<file path="config.mk">
export PLATFORM = ihp-sg13g2
export DESIGN_NAME = run_pattern_detector
export DESIGN_NICKNAME = d
export VERILOG_FILES = /design/src/rtl/run_detect_pkg.sv /design/src/rtl/sat_counter.sv /design/src/rtl/run_pattern_detector.sv
export SDC_FILE = /design/constraint.sdc
export NUM_CORES = 1
export LEC_CHECK = 0
export BUFFER_PORTS_ARGS = -buffer_cell sg13g2_buf_2
export CORE_UTILIZATION = 57
export CTS_CLUSTER_SIZE = 6
export DETAILED_ROUTE_END_ITERATION = 6
export HOLD_SLACK_MARGIN = 0.1
export PLACE_DENSITY_LB_ADDON = 0.15
export SLEW_MARGIN = 10
export SYNTH_ARGS = -nofsm -noshare
export SYNTH_HDL_FRONTEND = slang
export SYNTH_HIERARCHICAL = 1
export SYNTH_SLANG_ARGS = --single-unit
</file>
<file path="constraint.sdc">
create_clock -name clk -period 1.5 [get_ports clk]
set_input_delay 0.15 -clock clk [delete_from_list [all_inputs] [get_ports clk]]
set_output_delay 0.15 -clock clk [all_outputs]
set_load 0.02 [all_outputs]
</file>
<file path="src/rtl/run_detect_pkg.sv">
// Shared encodings for the run-length pattern detector.
// Mode codes select which run shape lights the LED; state codes track the
// polarity of the run currently being counted.
package run_detect_pkg;

  // Pattern selection, loaded from the mode input on save
  typedef enum logic [1:0] {
    MODE_ONES       = 2'b00,
    MODE_ZEROS      = 2'b01,
    MODE_ONES_ZEROS = 2'b10,
    MODE_EITHER     = 2'b11
  } mode_e;

  // DISARMED while the threshold is zero; otherwise the polarity of the last sample
  typedef enum logic [1:0] {
    DISARMED  = 2'b00,
    RUN_ONES  = 2'b01,
    RUN_ZEROS = 2'b10
  } state_e;

endpackage : run_detect_pkg

</file>
<file path="src/rtl/sat_counter.sv">
// Purpose: up-counter that sticks at all-ones; clr restarts it (at 1 if inc is also set).
// Latency: q reflects clr/inc one clock after they are presented.
// Backpressure: none; inc is honoured every cycle until saturation.
module sat_counter #(
  parameter int W = 4
) (
  input  logic         clk,
  input  logic         rst,
  input  logic         clr,
  input  logic         inc,
  output logic [W-1:0] q
);

  localparam logic [W-1:0] Q_MAX = {W{1'b1}};
  localparam logic [W-1:0] Q_ONE = {{(W-1){1'b0}}, 1'b1};

  // Restart on clr (counting the current event if inc), otherwise count up and hold at max
  always_ff @(posedge clk or negedge rst) begin
    if (!rst) begin
      q <= '0;
    end else if (clr) begin
      q <= inc ? Q_ONE : '0;
    end else if (inc && (q != Q_MAX)) begin
      q <= q + Q_ONE;
    end
  end

endmodule : sat_counter

</file>
<file path="src/rtl/run_pattern_detector.sv">
// Purpose: serial run-length detector (N ones, N zeros, N ones then N zeros, or either run) driving an LED.
// Latency: led_out/hit rise on the edge that registers the Nth qualifying sample; led_out drops on the breaking sample.
// Backpressure: none; w is sampled every rising edge. Optional hit counter built when RPD_HIT_COUNT_EN is defined.
module run_pattern_detector
  import run_detect_pkg::*;
#(
  parameter int CNT_W = 4,
  parameter int HIT_W = 8
) (
  input  logic             clk,
  input  logic             rst,
  input  logic             save,
  input  logic [CNT_W-1:0] n,
  input  logic [1:0]       mode,
  input  logic             w,
  output logic             led_out,
  output logic             hit,
  output logic [HIT_W-1:0] hit_cnt
);

  localparam logic [CNT_W-1:0] CNT_MAX = {CNT_W{1'b1}};
  localparam logic [CNT_W-1:0] CNT_ONE = {{(CNT_W-1){1'b0}}, 1'b1};

  state_e           state;
  mode_e            mode_reg;
  logic [CNT_W-1:0] n_reg;
  logic             ones_ok;

  logic [CNT_W-1:0] ones_cnt;
  logic [CNT_W-1:0] zeros_cnt;
  logic [CNT_W-1:0] ones_nxt;
  logic [CNT_W-1:0] zeros_nxt;
  logic             ones_clr;
  logic             ones_inc;
  logic             zeros_clr;
  logic             zeros_inc;
  logic             ones_ok_nxt;
  logic             match;
  logic             led_nxt;
  logic             hit_nxt;
  logic             armed;
  logic             n_nz;

  assign armed = (state != DISARMED);
  assign n_nz  = (n != '0);

  // Counter controls: save restarts both runs from the current bit, a normal sample
  // extends the matching run and clears the other, and a disarmed detector holds zero
  always_comb begin
    ones_clr  = 1'b1;
    ones_inc  = 1'b0;
    zeros_clr = 1'b1;
    zeros_inc = 1'b0;
    if (save) begin
      ones_inc  = n_nz & w;
      zeros_inc = n_nz & ~w;
    end else if (armed) begin
      ones_clr  = ~w;
      ones_inc  = w;
      zeros_clr = w;
      zeros_inc = ~w;
    end
  end

  sat_counter #(.W(CNT_W)) u_ones_cnt (
    .clk (clk),
    .rst (rst),
    .clr (ones_clr),
    .inc (ones_inc),
    .q   (ones_cnt)
  );

  sat_counter #(.W(CNT_W)) u_zeros_cnt (
    .clk (clk),
    .rst (rst),
    .clr (zeros_clr),
    .inc (zeros_inc),
    .q   (zeros_cnt)
  );

  // Next-state run lengths, so the compare sees the sample being registered this edge
  always_comb begin
    ones_nxt  = ones_cnt;
    zeros_nxt = zeros_cnt;
    if (ones_clr) begin
      ones_nxt = ones_inc ? CNT_ONE : '0;
    end else if (ones_inc && (ones_cnt != CNT_MAX)) begin
      ones_nxt = ones_cnt + CNT_ONE;
    end
    if (zeros_clr) begin
      zeros_nxt = zeros_inc ? CNT_ONE : '0;
    end else if (zeros_inc && (zeros_cnt != CNT_MAX)) begin
      zeros_nxt = zeros_cnt + CNT_ONE;
    end
  end

  // ones_ok remembers whether the ones run that just ended was long enough; judged with the pre-clear count
  always_comb begin
    ones_ok_nxt = ones_ok;
    if (save || !armed) begin
      ones_ok_nxt = 1'b0;
    end else if ((state == RUN_ONES) && !w) begin
      ones_ok_nxt = (ones_cnt >= n_reg);
    end else if ((state == RUN_ZEROS) && w) begin
      ones_ok_nxt = 1'b0;
    end
  end

  // Pattern compare on next-state counts; unsigned >= keeps the LED lit through saturation
  always_comb begin
    match = 1'b0;
    case (mode_reg)
      MODE_ONES:       match = (ones_nxt >= n_reg);
      MODE_ZEROS:      match = (zeros_nxt >= n_reg);
      MODE_ONES_ZEROS: match = ones_ok_nxt && (zeros_nxt >= n_reg);
      MODE_EITHER:     match = (ones_nxt >= n_reg) || (zeros_nxt >= n_reg);
      default:         match = 1'b0;
    endcase
    led_nxt = !save && armed && match;
    hit_nxt = led_nxt && !led_out;
  end

  // Control FSM with configuration registers and registered outputs
  always_ff @(posedge clk or negedge rst) begin
    if (!rst) begin
      state    <= DISARMED;
      n_reg    <= '0;
      mode_reg <= MODE_ONES;
      ones_ok  <= 1'b0;
      led_out  <= 1'b0;
      hit      <= 1'b0;
    end else begin
      ones_ok <= ones_ok_nxt;
      led_out <= led_nxt;
      hit     <= hit_nxt;
      if (save) begin
        n_reg    <= n;
        mode_reg <= mode_e'(mode);
        state    <= n_nz ? (w ? RUN_ONES : RUN_ZEROS) : DISARMED;
      end else if (armed) begin
        state <= w ? RUN_ONES : RUN_ZEROS;
      end
    end
  end

`ifdef RPD_HIT_COUNT_EN
  // Hit counter lives across saves; only reset clears it
  sat_counter #(.W(HIT_W)) u_hit_cnt (
    .clk (clk),
    .rst (rst),
    .clr (1'b0),
    .inc (hit_nxt),
    .q   (hit_cnt)
  );
`else
  assign hit_cnt = '0;
`endif

endmodule : run_pattern_detector

</file>
---- Word level (Yosys, flattened, before mapping) ----
Cells that the tools add are included.
cells by class
  add/sub/neg operators ................... 2
  magnitude comparators ................... 3
  equality and inequality tests ........... 7
  multiplexer cells ....................... 22
  bitwise operators ....................... 3
  reduce and logical (&&, ||, !) cells .... 18
operator list
  operator                                                          count
  4-bit 2-to-1 mux                                                  4
  1-bit 2-to-1 mux                                                  13
  4-bit >= comparator                                               3
  4-bit by 1-bit adder with 4-bit output (second input constant)    2
  1-bit logical AND                                                 8
  2-bit 2-to-1 mux                                                  4
  4-bit != test (second input constant)                             2
  2-bit == test (second input constant)                             3
  2-bit by 1-bit == test with 1-bit output (second input constant)  2
  1-bit logical NOT                                                 4
  1-bit one-hot mux with 4 select lines                             1
  2-bit nonzero test                                                2
  4-bit nonzero test                                                1
  1-bit AND                                                         2
  2-bit logical NOT                                                 1
  1-bit logical OR                                                  2
  1-bit inverter                                                    1
word-level totals
  register bits ........................... 19
  input bits .............................. 10
  output and inout bits ................... 10
  word-level logic and storage cells ...... 63

---- Logic depth before layout (Yosys ltp) ----
Gate-level depths: netlist of run 1.
  depth in word-level cells ............... 11
  mapped depth ............................ 8
  mapped depth without buffers ............ 7

---- Modules after synthesis ----
Netlist of run 1, hierarchy kept.
modules (own cells, without submodules)
  module                times used  cells an instance  area an instance (sq um)  sequential area each (sq um)
  run_pattern_detector  1           125                1,645.6                   538.9
  sat_counter           2           19                 352.0                     196.0

---- Worst setup path after synthesis of run 1 ----
No wires, ideal clock.
  path type ............................... reg-to-reg
  start point ............................. register u_ones_cnt.q[1]
  end point ............................... register hit
  setup time .............................. 0.124 ns
  arrival time ............................ 0.989 ns
  required time ........................... 1.376 ns
  setup slack ............................. 0.387 ns
  cell stages (with the launch flop) ...... 8
  buffers on the path ..................... 0
  period minus slack after synthesis ...... 1.113 ns
  cells stage by stage .................... dfrbpq_1 -> and2_2 -> mux2_1 -> nand2_1 -> a221oi_1 -> a221oi_1 -> nand3b_1 -> a21oi_1
on the way
  longest elaborated chain between the ends .. 9
  elaborated cells on any way between the ends .. 14
  those cells by class .................... add/sub: 1; order compare: 2; eq/ne: 1; mux: 5; reduce/logical: 5
ends and longest elaborated chain
  element                                                                         line                         RTL
  start: declaration                                                              sat_counter.sv:11            output logic [W-1:0] q
  start signal: assignment                                                        sat_counter.sv:22            q <= inc ? Q_ONE : '0;
  start signal: assignment                                                        sat_counter.sv:24            q <= q + Q_ONE;
  branches (longest 6 deep; another with 4-bit by 1-bit adder with 4-bit output)  n/a
  1-bit one-hot mux with 4 select lines (*)                                       run_pattern_detector.sv:112  case (mode_reg)
  1-bit logical AND (*)                                                           run_pattern_detector.sv:119  led_nxt = !save && armed && match;
  1-bit logical AND (*)                                                           run_pattern_detector.sv:120  hit_nxt = led_nxt && !led_out;
  named net hit_nxt                                                               run_pattern_detector.sv:40   logic hit_nxt;
  end signal: assignment                                                          run_pattern_detector.sv:135  hit <= hit_nxt;
  end: declaration                                                                run_pattern_detector.sv:17   output logic hit,
Mark *: on every way through the listed nets, which the timed path passes.
A chain may end at the register's enable or synchronous reset.

---- Worst setup path in the final report of run 1 ----
  start point ............................. register u_ones_cnt.q[1]
  end point ............................... register led_out
on the way
  longest elaborated chain between the ends .. 8
  elaborated cells on any way between the ends .. 13
  those cells by class .................... add/sub: 1; order compare: 2; eq/ne: 1; mux: 5; reduce/logical: 4
ends and longest elaborated chain
  element                                                                         line                         RTL
  branches (longest 6 deep; another with 4-bit by 1-bit adder with 4-bit output)  n/a
  1-bit one-hot mux with 4 select lines (*)                                       run_pattern_detector.sv:112
  1-bit logical AND (*)                                                           run_pattern_detector.sv:119
  named net led_nxt                                                               run_pattern_detector.sv:39   logic led_nxt;
  end signal: assignment                                                          run_pattern_detector.sv:134  led_out <= led_nxt;
  end: declaration                                                                run_pattern_detector.sv:16   output logic led_out,
Marks and branches as above.

==> key figures, run 1 <==
Global routing
  • Largest net degree at the start of global routing: 9
  • Grt peak-use layer: Metal2
  • Initial antenna violation count: 0
  • Metal3 Usage GRT: 10.9%
  • Grt total ovfl: 0
  • Vias in the first global route: 1,189
  • Grt Metal2 use: 14.9%
  • Metal4 Use GR: 0%
  • First-pass GRT wire length: 6.75 mm
  • GRT Total Usage: 6.35%

Power
  • Design Power: 1.04 mW
  • Pwr/cell area: 411 nW/um^2
  • Reg power frac: 70.4%
  • Clk pwr share: 17.1%
  • P_leak: 93.5 nW
  • Switch Pwr: 0.208 mW
  • Worst IR drop on VDD: 3710 uV
  • Comb pwr share: 12.5%
  • Sw Share: 20.0%
  • Pint: 0.833 mW

STA
  • Tmin final: 1.32 ns
  • Final setup vio count: 0
  • Hold WS: 0.120 ns
  • Slew headroom: 90.9%
  • Max-fanout violation count: 0
  • Slew Limit Fails: 0
  • Fmax: 757 MHz
  • Worst Skew: 0.0149 ns
  • Fin. Hold Viols: 0
  • Final TNS setup: 0 ns
  • Period utilization: 88.0%
  • RSZ-0062 raised after global routing: no
  • Actual slew at the worst max-slew pin: 0.228 ns

Setup path
  • Worst Path Max Fanout: 7
  • Worst endpoint required time: 1.56 ns
  • Critical path capture point type: flip-flop
  • Reg-to-Reg Start: u_ones_cnt/q[1]$_DFFE_PN0P_
  • Startpoint types: flip-flop
  • Setup crit start: u_ones_cnt/q[1]$_DFFE_PN0P_
  • WS Path Type: reg -> reg
  • FF-to-FF path depth: 8
  • Crit path arrival time: 1.38 ns

Clocking
  • Hold Buf Count CTS: 0
  • CTS Buf Count: 5
  • Setup Buffers After CTS: 0
  • CTS resizes: 0
  • CTS tree: done
  • CTS max path bufs: 2
  • CTS H-tree lvls: 2
  • Clock Pin Slew Worst Setup and Hold Paths: 0.07 ns
  • CTS sink cnt: 19
  • Worst-Skew Late Latency: 0.20 ns
  • Root Driver: buf_2

Die
  • Die H: 99.2 um
  • Num rows: 16
  • Core area: 3860 um^2
  • Initial core utilization: 60.9%
  • Well Taps: 0
  • Die Wd: 99.2 um
  • Die area: 9840 um^2
  • IO Count: 20

Synthesis
  • Seq/Total Area, Yosys: 39.6%
  • Yosys reg bits: 19
  • Mux contribution to synthesized area: 7.10%
  • Simple-gate share of the synthesized area: 28.0%
  • XOR/XNOR Fraction of Synth Area: 0.618%
  • Post-synthesis cell count: 163
  • Largest family of logic cells by synthesized area: simple AND/OR/NAND/NOR gates
  • Netlist cell types: 31
  • Syn. warnings: 5
  • Mapped Area: 2350 um^2
  • Compound-cell area share of the yosys netlist: 16.9%
  • Syn Area/Cell: 14.4 um^2

Placement
  • RePlAce Congestion: 0.524
  • HPWL Detailed: 3.13 mm
  • Port-buffer cells: 11

Layout
  • Fraction of layout cells with a size suffix above 1: 12.2%
  • Antenna diodes: 0
  • NumNets Final: 199
  • Area Growth Syn to Fin: 7.88%
  • Finished Core Util: 65.6%

Hold path
  • HP Start: n[1]
  • Worst hold path type: in -> reg
  • Hold path depth: 3

Route
  • DRC: 0
  • Antenna-violating nets left: 0
  • Initial DRT Pass Iterations: 4
  • Final WL: 4.06 mm
  • Metal3 Wirelength: 1.99 mm
  • Metal2 Wirelength: 1.92 mm
  • Routed via count: 1,166
  • Via-to-Cell Ratio: 6.20
  • Iter 0 DRT Violations: 77
  • Metal4 WL: 136 um
  • WL per Instance: 21.6 um

Run status
  • Status: finished clean

Job
  • Max Cap Viol: 0
-- layer usage --
layer   vias to the layer above  part of all wire (%)
Metal5                        -                  0.15
Metal4                        2                   3.4
Metal3                       28                    49
Metal2                      518                    47
Metal1                      618                     -
-- worst max-delay path, cell delays in order, from the launching register on --
cell and delay [ns]:
dfrbpq_1 0.25, buf_1 0.16, nand3b_1 0.10, nand3_1 0.09, a221oi_1 0.15, o21ai_1 0.10
a221oi_1 0.15, o21ai_1 0.09, a21oi_1 0.08
-- layout by cell type (no fill, tap or decap), types with 2 or more instances in the layout --
master    count
a221oi_1      6
nand3_1       7
dfrbpq_1     19
a21o_1        2
tielo         8
nand2b_1     10
a22oi_1       2
buf_2        16
or2_1         4
nor3_1        4
a21oi_1      14
nand2_1      15
inv_1        12
and2_1        5
nor2_1        7
o21ai_1      15
and4_1        2
buf_1        12
mux2_2        2
mux2_1        7
nor2b_1       7
nand3b_1      3
nand4_1       2
-- synth_stat cells (all sizes together) --
| master | count | share of area, % |
|---|---|---|
| nor4 | 1 | 0.93 |
| dfrbpq | 19 | 40 |
| nor3 | 5 | 2.2 |
| nand2 | 15 | 4.6 |
| mux2 | 9 | 7.1 |
| and4 | 2 | 1.2 |
| a221oi | 6 | 3.7 |
| nand4 | 2 | 0.93 |
| nand3b | 3 | 1.6 |
| buf | 11 | 4.4 |
| inv | 12 | 3.0 |
| a21oi | 14 | 5.4 |
| and3 | 1 | 0.54 |
| a22oi | 2 | 0.92 |
| nand3 | 7 | 2.7 |
| a21o | 2 | 1.1 |
| o21ai | 15 | 5.8 |
| nor2b | 8 | 3.2 |
| xnor2 | 1 | 0.62 |
| and2 | 6 | 2.4 |
| or2 | 4 | 1.5 |
| nor2 | 7 | 2.2 |
| nand2b | 10 | 3.9 |
| tielo | 1 | 0.31 |
-- cell families after synthesis --
group	after synthesis
AOI/OAI and AO/OA	39
xor gates and xnor gates	1
buffers and inverters	23
DFF	19
muxes	9
other	1
and+or+nand+nor	71
-- cell type report --
cell class                 count  area (um^2)
multi-input combinational    120         1240
timing repair buffer          23          187
fill                         200         1330
inverter                      12         70.8
clock buffer                   5         45.4
clock inverter                 1         5.44
sequential                    19          931
tie                            8         58.1
-- power by group through the flow --
stage / sequential (mW) / combinational (mW) / clock (mW)
floorplan: 0.737 / 0.0969 / 0
global placement: 0.741 / 0.125 / 0
detailed placement: 0.742 / 0.127 / 0
CTS: 0.732 / 0.129 / 0.179
global route: 0.734 / 0.145 / 0.204
finish: 0.732 / 0.130 / 0.178
-- worst paths after layout --
path	end	slack [ns]
worst min-delay path	n_reg[1]$_DFFE_PN0P_	0.12
worst max-delay path	led_out$_DFF_PN0_	0.18
worst max register to register	led_out$_DFF_PN0_	0.18
max in group asynchronous	hit$_DFF_PN0_	1.05
worst min register to register	hit$_DFF_PN0_	0.32
min in group asynchronous	state[1]$_DFFE_PN0P_	0.15
-- per-stage QoR --
step	area [um^2]	worst slack [ns]	instances
after floorplan	2400	0.387	170
after global placement	2480	0.309	182
after detailed placement	2480	0.257	182
after CTS	2530	0.221	188
after global routing	2530	0.0619	188
final	2530	0.179	188
Power figures use the tool's default switching activity.
==> run 2, diff against run 1 <==
--- a/config.mk
+++ b/config.mk
@@ -10,7 +10,7 @@
 export CTS_CLUSTER_SIZE = 6
 export DETAILED_ROUTE_END_ITERATION = 6
 export HOLD_SLACK_MARGIN = 0.1
-export PLACE_DENSITY_LB_ADDON = 0.15
+export PLACE_DENSITY = 0.8
 export SLEW_MARGIN = 10
 export SYNTH_ARGS = -nofsm -noshare
 export SYNTH_HDL_FRONTEND = slang
==> run 2 against run 1 <==
  * Critical path depth down 1
  * Cell count fell by 0.53%
  * Routed wire length increased by 4.0%
  * Total power down 0.17%
  * Flip-flop and latch count did not move
==> key figures, run 2 (same netlist as run 1, synthesis figures left out) <==
Run status
  • Status: finished clean

Die
  • Core area: 3860 um^2
  • Die Wd: 99.2 um
  • Num rows: 16
  • Well Taps: 0
  • Die H: 99.2 um
  • Die area: 9840 um^2
  • Initial core utilization: 60.9%
  • IO Count: 20

Route
  • Via-to-Cell Ratio: 6.25
  • Final WL: 4.22 mm
  • DRC: 0
  • WL per Instance: 22.6 um
  • Iter 0 DRT Violations: 94
  • Routed via count: 1,169
  • Initial DRT Pass Iterations: 4
  • Antenna-violating nets left: 0

Layout
  • NumNets Final: 198
  • Most frequent cells in the layout: 19 x dfrbpq_1, 17 x buf_2, 15 x nand2_1, 15 x o21ai_1, 14 x a21oi_1
  • Layout fillers: 201
  • Antenna diodes: 0
  • Commonest non-fill, non-tap cell in the layout: dfrbpq_1
  • Area Growth Syn to Fin: 7.64%
  • Fraction of layout cells with a size suffix above 1: 12.8%

Global routing
  • Grt Metal2 use: 16.5%
  • Largest net degree at the start of global routing: 9
  • Grt total ovfl: 0
  • Grt peak-use layer: Metal2
  • First-pass GRT wire length: 7.06 mm
  • Metal3 Usage GRT: 10.4%
  • Initial antenna violation count: 0
  • GRT Total Usage: 6.54%
  • Vias in the first global route: 1,180
  • Metal4 Use GR: 0%

Power
  • Pwr/cell area: 411 nW/um^2
  • P_leak: 93.5 nW
  • Worst IR drop on VDD: 4220 uV

Setup path
  • WS Path Type: reg -> reg
  • Crit path arrival time: 1.34 ns
  • Startpoint types: flip-flop
  • Critical path capture point type: flip-flop
  • Worst Path Max Fanout: 6
  • Worst endpoint required time: 1.56 ns

STA
  • Fin. Hold Viols: 0
  • Setup ws final: 0.220 ns
  • RSZ-0062 raised after global routing: no
  • Actual slew at the worst max-slew pin: 0.229 ns
  • Worst Skew: 0.0139 ns
  • Tmin final: 1.28 ns
  • Final TNS setup: 0 ns
  • Slew headroom: 90.9%
  • Fmax: 781 MHz
  • Slew Limit Fails: 0
  • Final setup vio count: 0
  • Max-fanout violation count: 0
  • Period utilization: 85.3%

Clocking
  • CTS sink cnt: 19
  • Clock Pin Slew Worst Setup and Hold Paths: 0.07 ns
  • Setup Buffers After CTS: 0
  • CTS Buf Count: 5
  • Root Driver: buf_2
  • Worst-Skew Late Latency: 0.19 ns
  • CTS max path bufs: 2
  • Hold Buf Count CTS: 0
  • CTS tree: done
  • CTS H-tree lvls: 2
  • CTS resizes: 0

Hold path
  • Worst hold path type: in -> reg

Placement
  • Port-buffer cells: 11
  • RePlAce Congestion: 0.528
  • Pre-CTS setup slack: 0.238 ns
  • HPWL Detailed: 3.31 mm

Job
  • Max Cap Viol: 0
-- run 2: changes by cell type in the layout (fill, tap and decap cells not counted), sizes merged --
| cell | change |
|---|---|
| buf | -1 |
-- run 2: per-layer routing --
layer   up-vias  wire length (um)
Metal1      613                 -
Metal2      518              2120
Metal3       38              1960
Metal4        0               147
Metal5        -                 0
-- run 2: cell type report --
cell class / instances / area [um^2] / share of cell area [%]
clock buffers: 5 / 45.4 / 1.79
clock inverters: 1 / 5.44 / 0.215
repair buffers: 22 / 181 / 7.17
inverters: 12 / 70.8 / 2.80
multi-input cells: 120 / 1240 / 48.9
tie cells: 8 / 58.1 / 2.30
flip-flops and latches: 19 / 931 / 36.8
-- run 2: where the power goes --
part | switching, mW | internal, mW | total, mW
registers | 0.0236 | 0.708 | 0.732
clock network | 0.107 | 0.0683 | 0.175
logic | 0.0751 | 0.0561 | 0.131
total | 0.206 | 0.833 | 1.04
-- run 2: path summary, 6_finish.rpt --
check / start / to / slack (ns) / cells past startpoint
max in group asynchronous: rst / led_out$_DFF_PN0_ / 1.04 / 2
setup / recovery: state[0]$_DFFE_PN0P_ / led_out$_DFF_PN0_ / 0.22 / 7
setup reg to reg: state[0]$_DFFE_PN0P_ / led_out$_DFF_PN0_ / 0.22 / 7
min in group asynchronous: rst / u_zeros_cnt/q[1]$_DFFE_PN0P_ / 0.16 / 1
hold reg to reg: led_out$_DFF_PN0_ / hit$_DFF_PN0_ / 0.32 / 2
hold / removal: n[0] / n_reg[0]$_DFFE_PN0P_ / 0.13 / 3
-- run 2: per-stage QoR --
step | cell area, um^2 | hold WS, ns | power, mW | utilization, % | cells
after floorplan | 2400 | 0.237 | 0.833 | - | 170
after global placement | 2480 | 0.303 | 0.864 | 64.2 | 181
after detailed placement | 2480 | 0.314 | 0.871 | 64.2 | 181
after CTS | 2530 | 0.125 | 1.04 | 65.5 | 187
after global routing | 2530 | 0.120 | 1.08 | 65.5 | 187
final | 2530 | 0.133 | 1.04 | 65.5 | 187
-- run 2: critical path: stages (launching register included) --
cell	delay [ns]
dfrbpq_1	0.25
nor2_1	0.10
nor3_2	0.17
nand3b_1	0.15
a221oi_1	0.18
a221oi_1	0.07
nand3b_1	0.15
a21oi_1	0.09
==> run 3, diff against run 2 <==
--- a/config.mk
+++ b/config.mk
@@ -6,11 +6,13 @@
 export NUM_CORES = 1
 export LEC_CHECK = 0
 export BUFFER_PORTS_ARGS = -buffer_cell sg13g2_buf_2
+export CAP_MARGIN = 15
+export CORE_MARGIN = 24
 export CORE_UTILIZATION = 57
 export CTS_CLUSTER_SIZE = 6
 export DETAILED_ROUTE_END_ITERATION = 6
 export HOLD_SLACK_MARGIN = 0.1
-export PLACE_DENSITY = 0.8
+export PLACE_DENSITY = 0.91
 export SLEW_MARGIN = 10
 export SYNTH_ARGS = -nofsm -noshare
 export SYNTH_HDL_FRONTEND = slang
==> run 3 against run 2 <==
  * Cell area up 0.22%
  * Flip-flop and latch count unchanged
  * Critical path depth up 1
  * Sequential share of layout area down 0.079 points
  * Clock skew down 0.0037 ns
  * Critical endpoint unchanged
==> key figures, run 3 (same netlist as run 1, synthesis figures left out) <==
Die
  • Num rows: 16
  • Die Wd: 112 um
  • Die H: 112 um
  • Die area: 12,600 um^2
  • Core area: 3860 um^2
  • IO Count: 20
  • Well Taps: 0
  • Initial core utilization: 60.9%

Layout
  • NumNets Final: 199
  • Fraction of layout cells with a size suffix above 1: 12.2%
  • Antenna diodes: 0
  • Area Growth Syn to Fin: 7.88%
  • Multi-input logic area: 1240 um^2
  • Layout fillers: 183
  • Reg area: 931 um^2
  • Most frequent cells in the layout: 19 x dfrbpq_1, 16 x buf_2, 15 x nand2_1, 15 x o21ai_1, 14 x a21oi_1
  • Commonest non-fill, non-tap cell in the layout: dfrbpq_1

Route
  • Initial DRT Pass Iterations: 4
  • Routed via count: 1,188
  • WL per Instance: 22.5 um
  • Iter 0 DRT Violations: 228
  • DRC: 0
  • Metal3 Wirelength: 1.90 mm
  • Final WL: 4.23 mm
  • Metal2 Wirelength: 2.16 mm
  • Antenna-violating nets left: 0
  • Metal4 WL: 175 um
  • Via-to-Cell Ratio: 6.32

STA
  • Worst Skew: 0.0102 ns
  • Setup ws final: 0.202 ns
  • Actual slew at the worst max-slew pin: 0.255 ns
  • Slew Limit Fails: 0
  • Tmin final: 1.30 ns
  • Fin. Hold Viols: 0
  • Fmax: 770 MHz
  • Max-fanout violation count: 0
  • Slew headroom: 89.8%
  • RSZ-0062 raised after global routing: no
  • Period utilization: 86.5%
  • Final setup vio count: 0
  • Final TNS setup: 0 ns

Setup path
  • CP Buf/Inv Count: 1
  • Worst Path Max Fanout: 8
  • R2r setup slk: 0.20 ns
  • WS Path Type: reg -> reg
  • Ordered cell list for the critical path: buf_1 > nand3b_1 > nand3_1 > a221oi_1 > o21ai_1 > a221oi_1 > o21ai_1 > a21oi_1
  • Critical path's top delay family: compound AO/OA/AOI/OAI gates
  • Max stage delay on crit path: 0.26 ns
  • Crit path arrival time: 1.37 ns
  • Worst endpoint required time: 1.57 ns
  • Critical path capture point type: flip-flop
  • Crit path max-delay cell type: dfrbpq_1
  • Startpoint types: flip-flop

Global routing
  • Vias in the first global route: 1,176
  • Initial antenna violation count: 0
  • Grt total ovfl: 0
  • GRT Total Usage: 5.01%
  • Largest net degree at the start of global routing: 9
  • First-pass GRT wire length: 7.04 mm

Run status
  • Status: finished clean

Clocking
  • CTS max path bufs: 2
  • CTS H-tree lvls: 2
  • Worst-Skew Late Latency: 0.19 ns
  • Root Driver: buf_2
  • Clock Pin Slew Worst Setup and Hold Paths: 0.06 ns
  • CTS Buf Count: 5
  • CTS resizes: 0
  • CTS sink cnt: 19
  • Setup Buffers After CTS: 0
  • Hold Buf Count CTS: 0
  • CTS tree: done

Power
  • Worst IR drop on VDD: 4170 uV
  • P_leak: 96.7 nW
  • Pwr/cell area: 410 nW/um^2
  • Design Power: 1.04 mW

Placement
  • RePlAce Congestion: 0.494
  • Port-buffer cells: 11
  • HPWL Detailed: 3.37 mm
  • Pre-CTS setup slack: 0.247 ns

Job
  • Max Cap Viol: 0

Hold path
  • Worst hold path type: in -> reg
## run 3: cell types whose count changed in the layout (fill, tap and decap cells not counted), sizes merged
cell | previous run | this run
buf | 27 | 28
## run 3: layout make-up
cell class | count | share of cell area (%)
sequential | 19 | 36.7
clock buffer | 5 | 1.79
timing repair buffer | 23 | 7.37
inverter | 12 | 2.79
multi-input combinational | 120 | 48.8
clock inverter | 1 | 0.215
tie | 8 | 2.29
## run 3: through the flow
step	hold slack, ns	utilization (%)	area (um^2)	cells
final	0.134	65.6	2530	188
after floorplan	0.237	-	2400	170
after CTS	0.132	65.6	2530	188
after global placement	0.300	64.3	2480	182
after global routing	0.129	65.6	2530	188
after detailed placement	0.305	64.3	2480	182
## run 3: power by group
| part | internal (mW) | switching, mW | total, mW |
|---|---|---|---|
| clock network | 0.0682 | 0.107 | 0.176 |
| logic | 0.0562 | 0.0760 | 0.132 |
| registers | 0.708 | 0.0239 | 0.732 |
## run 3: path summary, 6_finish.rpt
path,end,depth (start not counted),startpoint
worst max-delay path,led_out$_DFF_PN0_,8,u_ones_cnt/q[1]$_DFFE_PN0P_
worst min-delay path,n_reg[0]$_DFFE_PN0P_,3,n[0]
worst max register to register,led_out$_DFF_PN0_,8,u_ones_cnt/q[1]$_DFFE_PN0P_
worst min register to register,hit$_DFF_PN0_,2,led_out$_DFF_PN0_
max in group asynchronous,u_ones_cnt/q[1]$_DFFE_PN0P_,2,rst
min in group asynchronous,u_zeros_cnt/q[1]$_DFFE_PN0P_,1,rst
## run 3: worst reg2reg max path, stage delays in order (launching register included)
cell	delay (ns)
dfrbpq_1	0.26
buf_1	0.15
nand3b_1	0.11
nand3_1	0.11
a221oi_1	0.16
o21ai_1	0.10
a221oi_1	0.15
o21ai_1	0.09
a21oi_1	0.07
## run 3: metal layers
layer / global-route usage (%) / up-vias / share of wire, %
Metal1: - / 616 / -
Metal2: 13.2 / 527 / 51
Metal3: 7.42 / 45 / 45
Metal4: 0.191 / 0 / 4.1
Metal5: 0 / - / 0
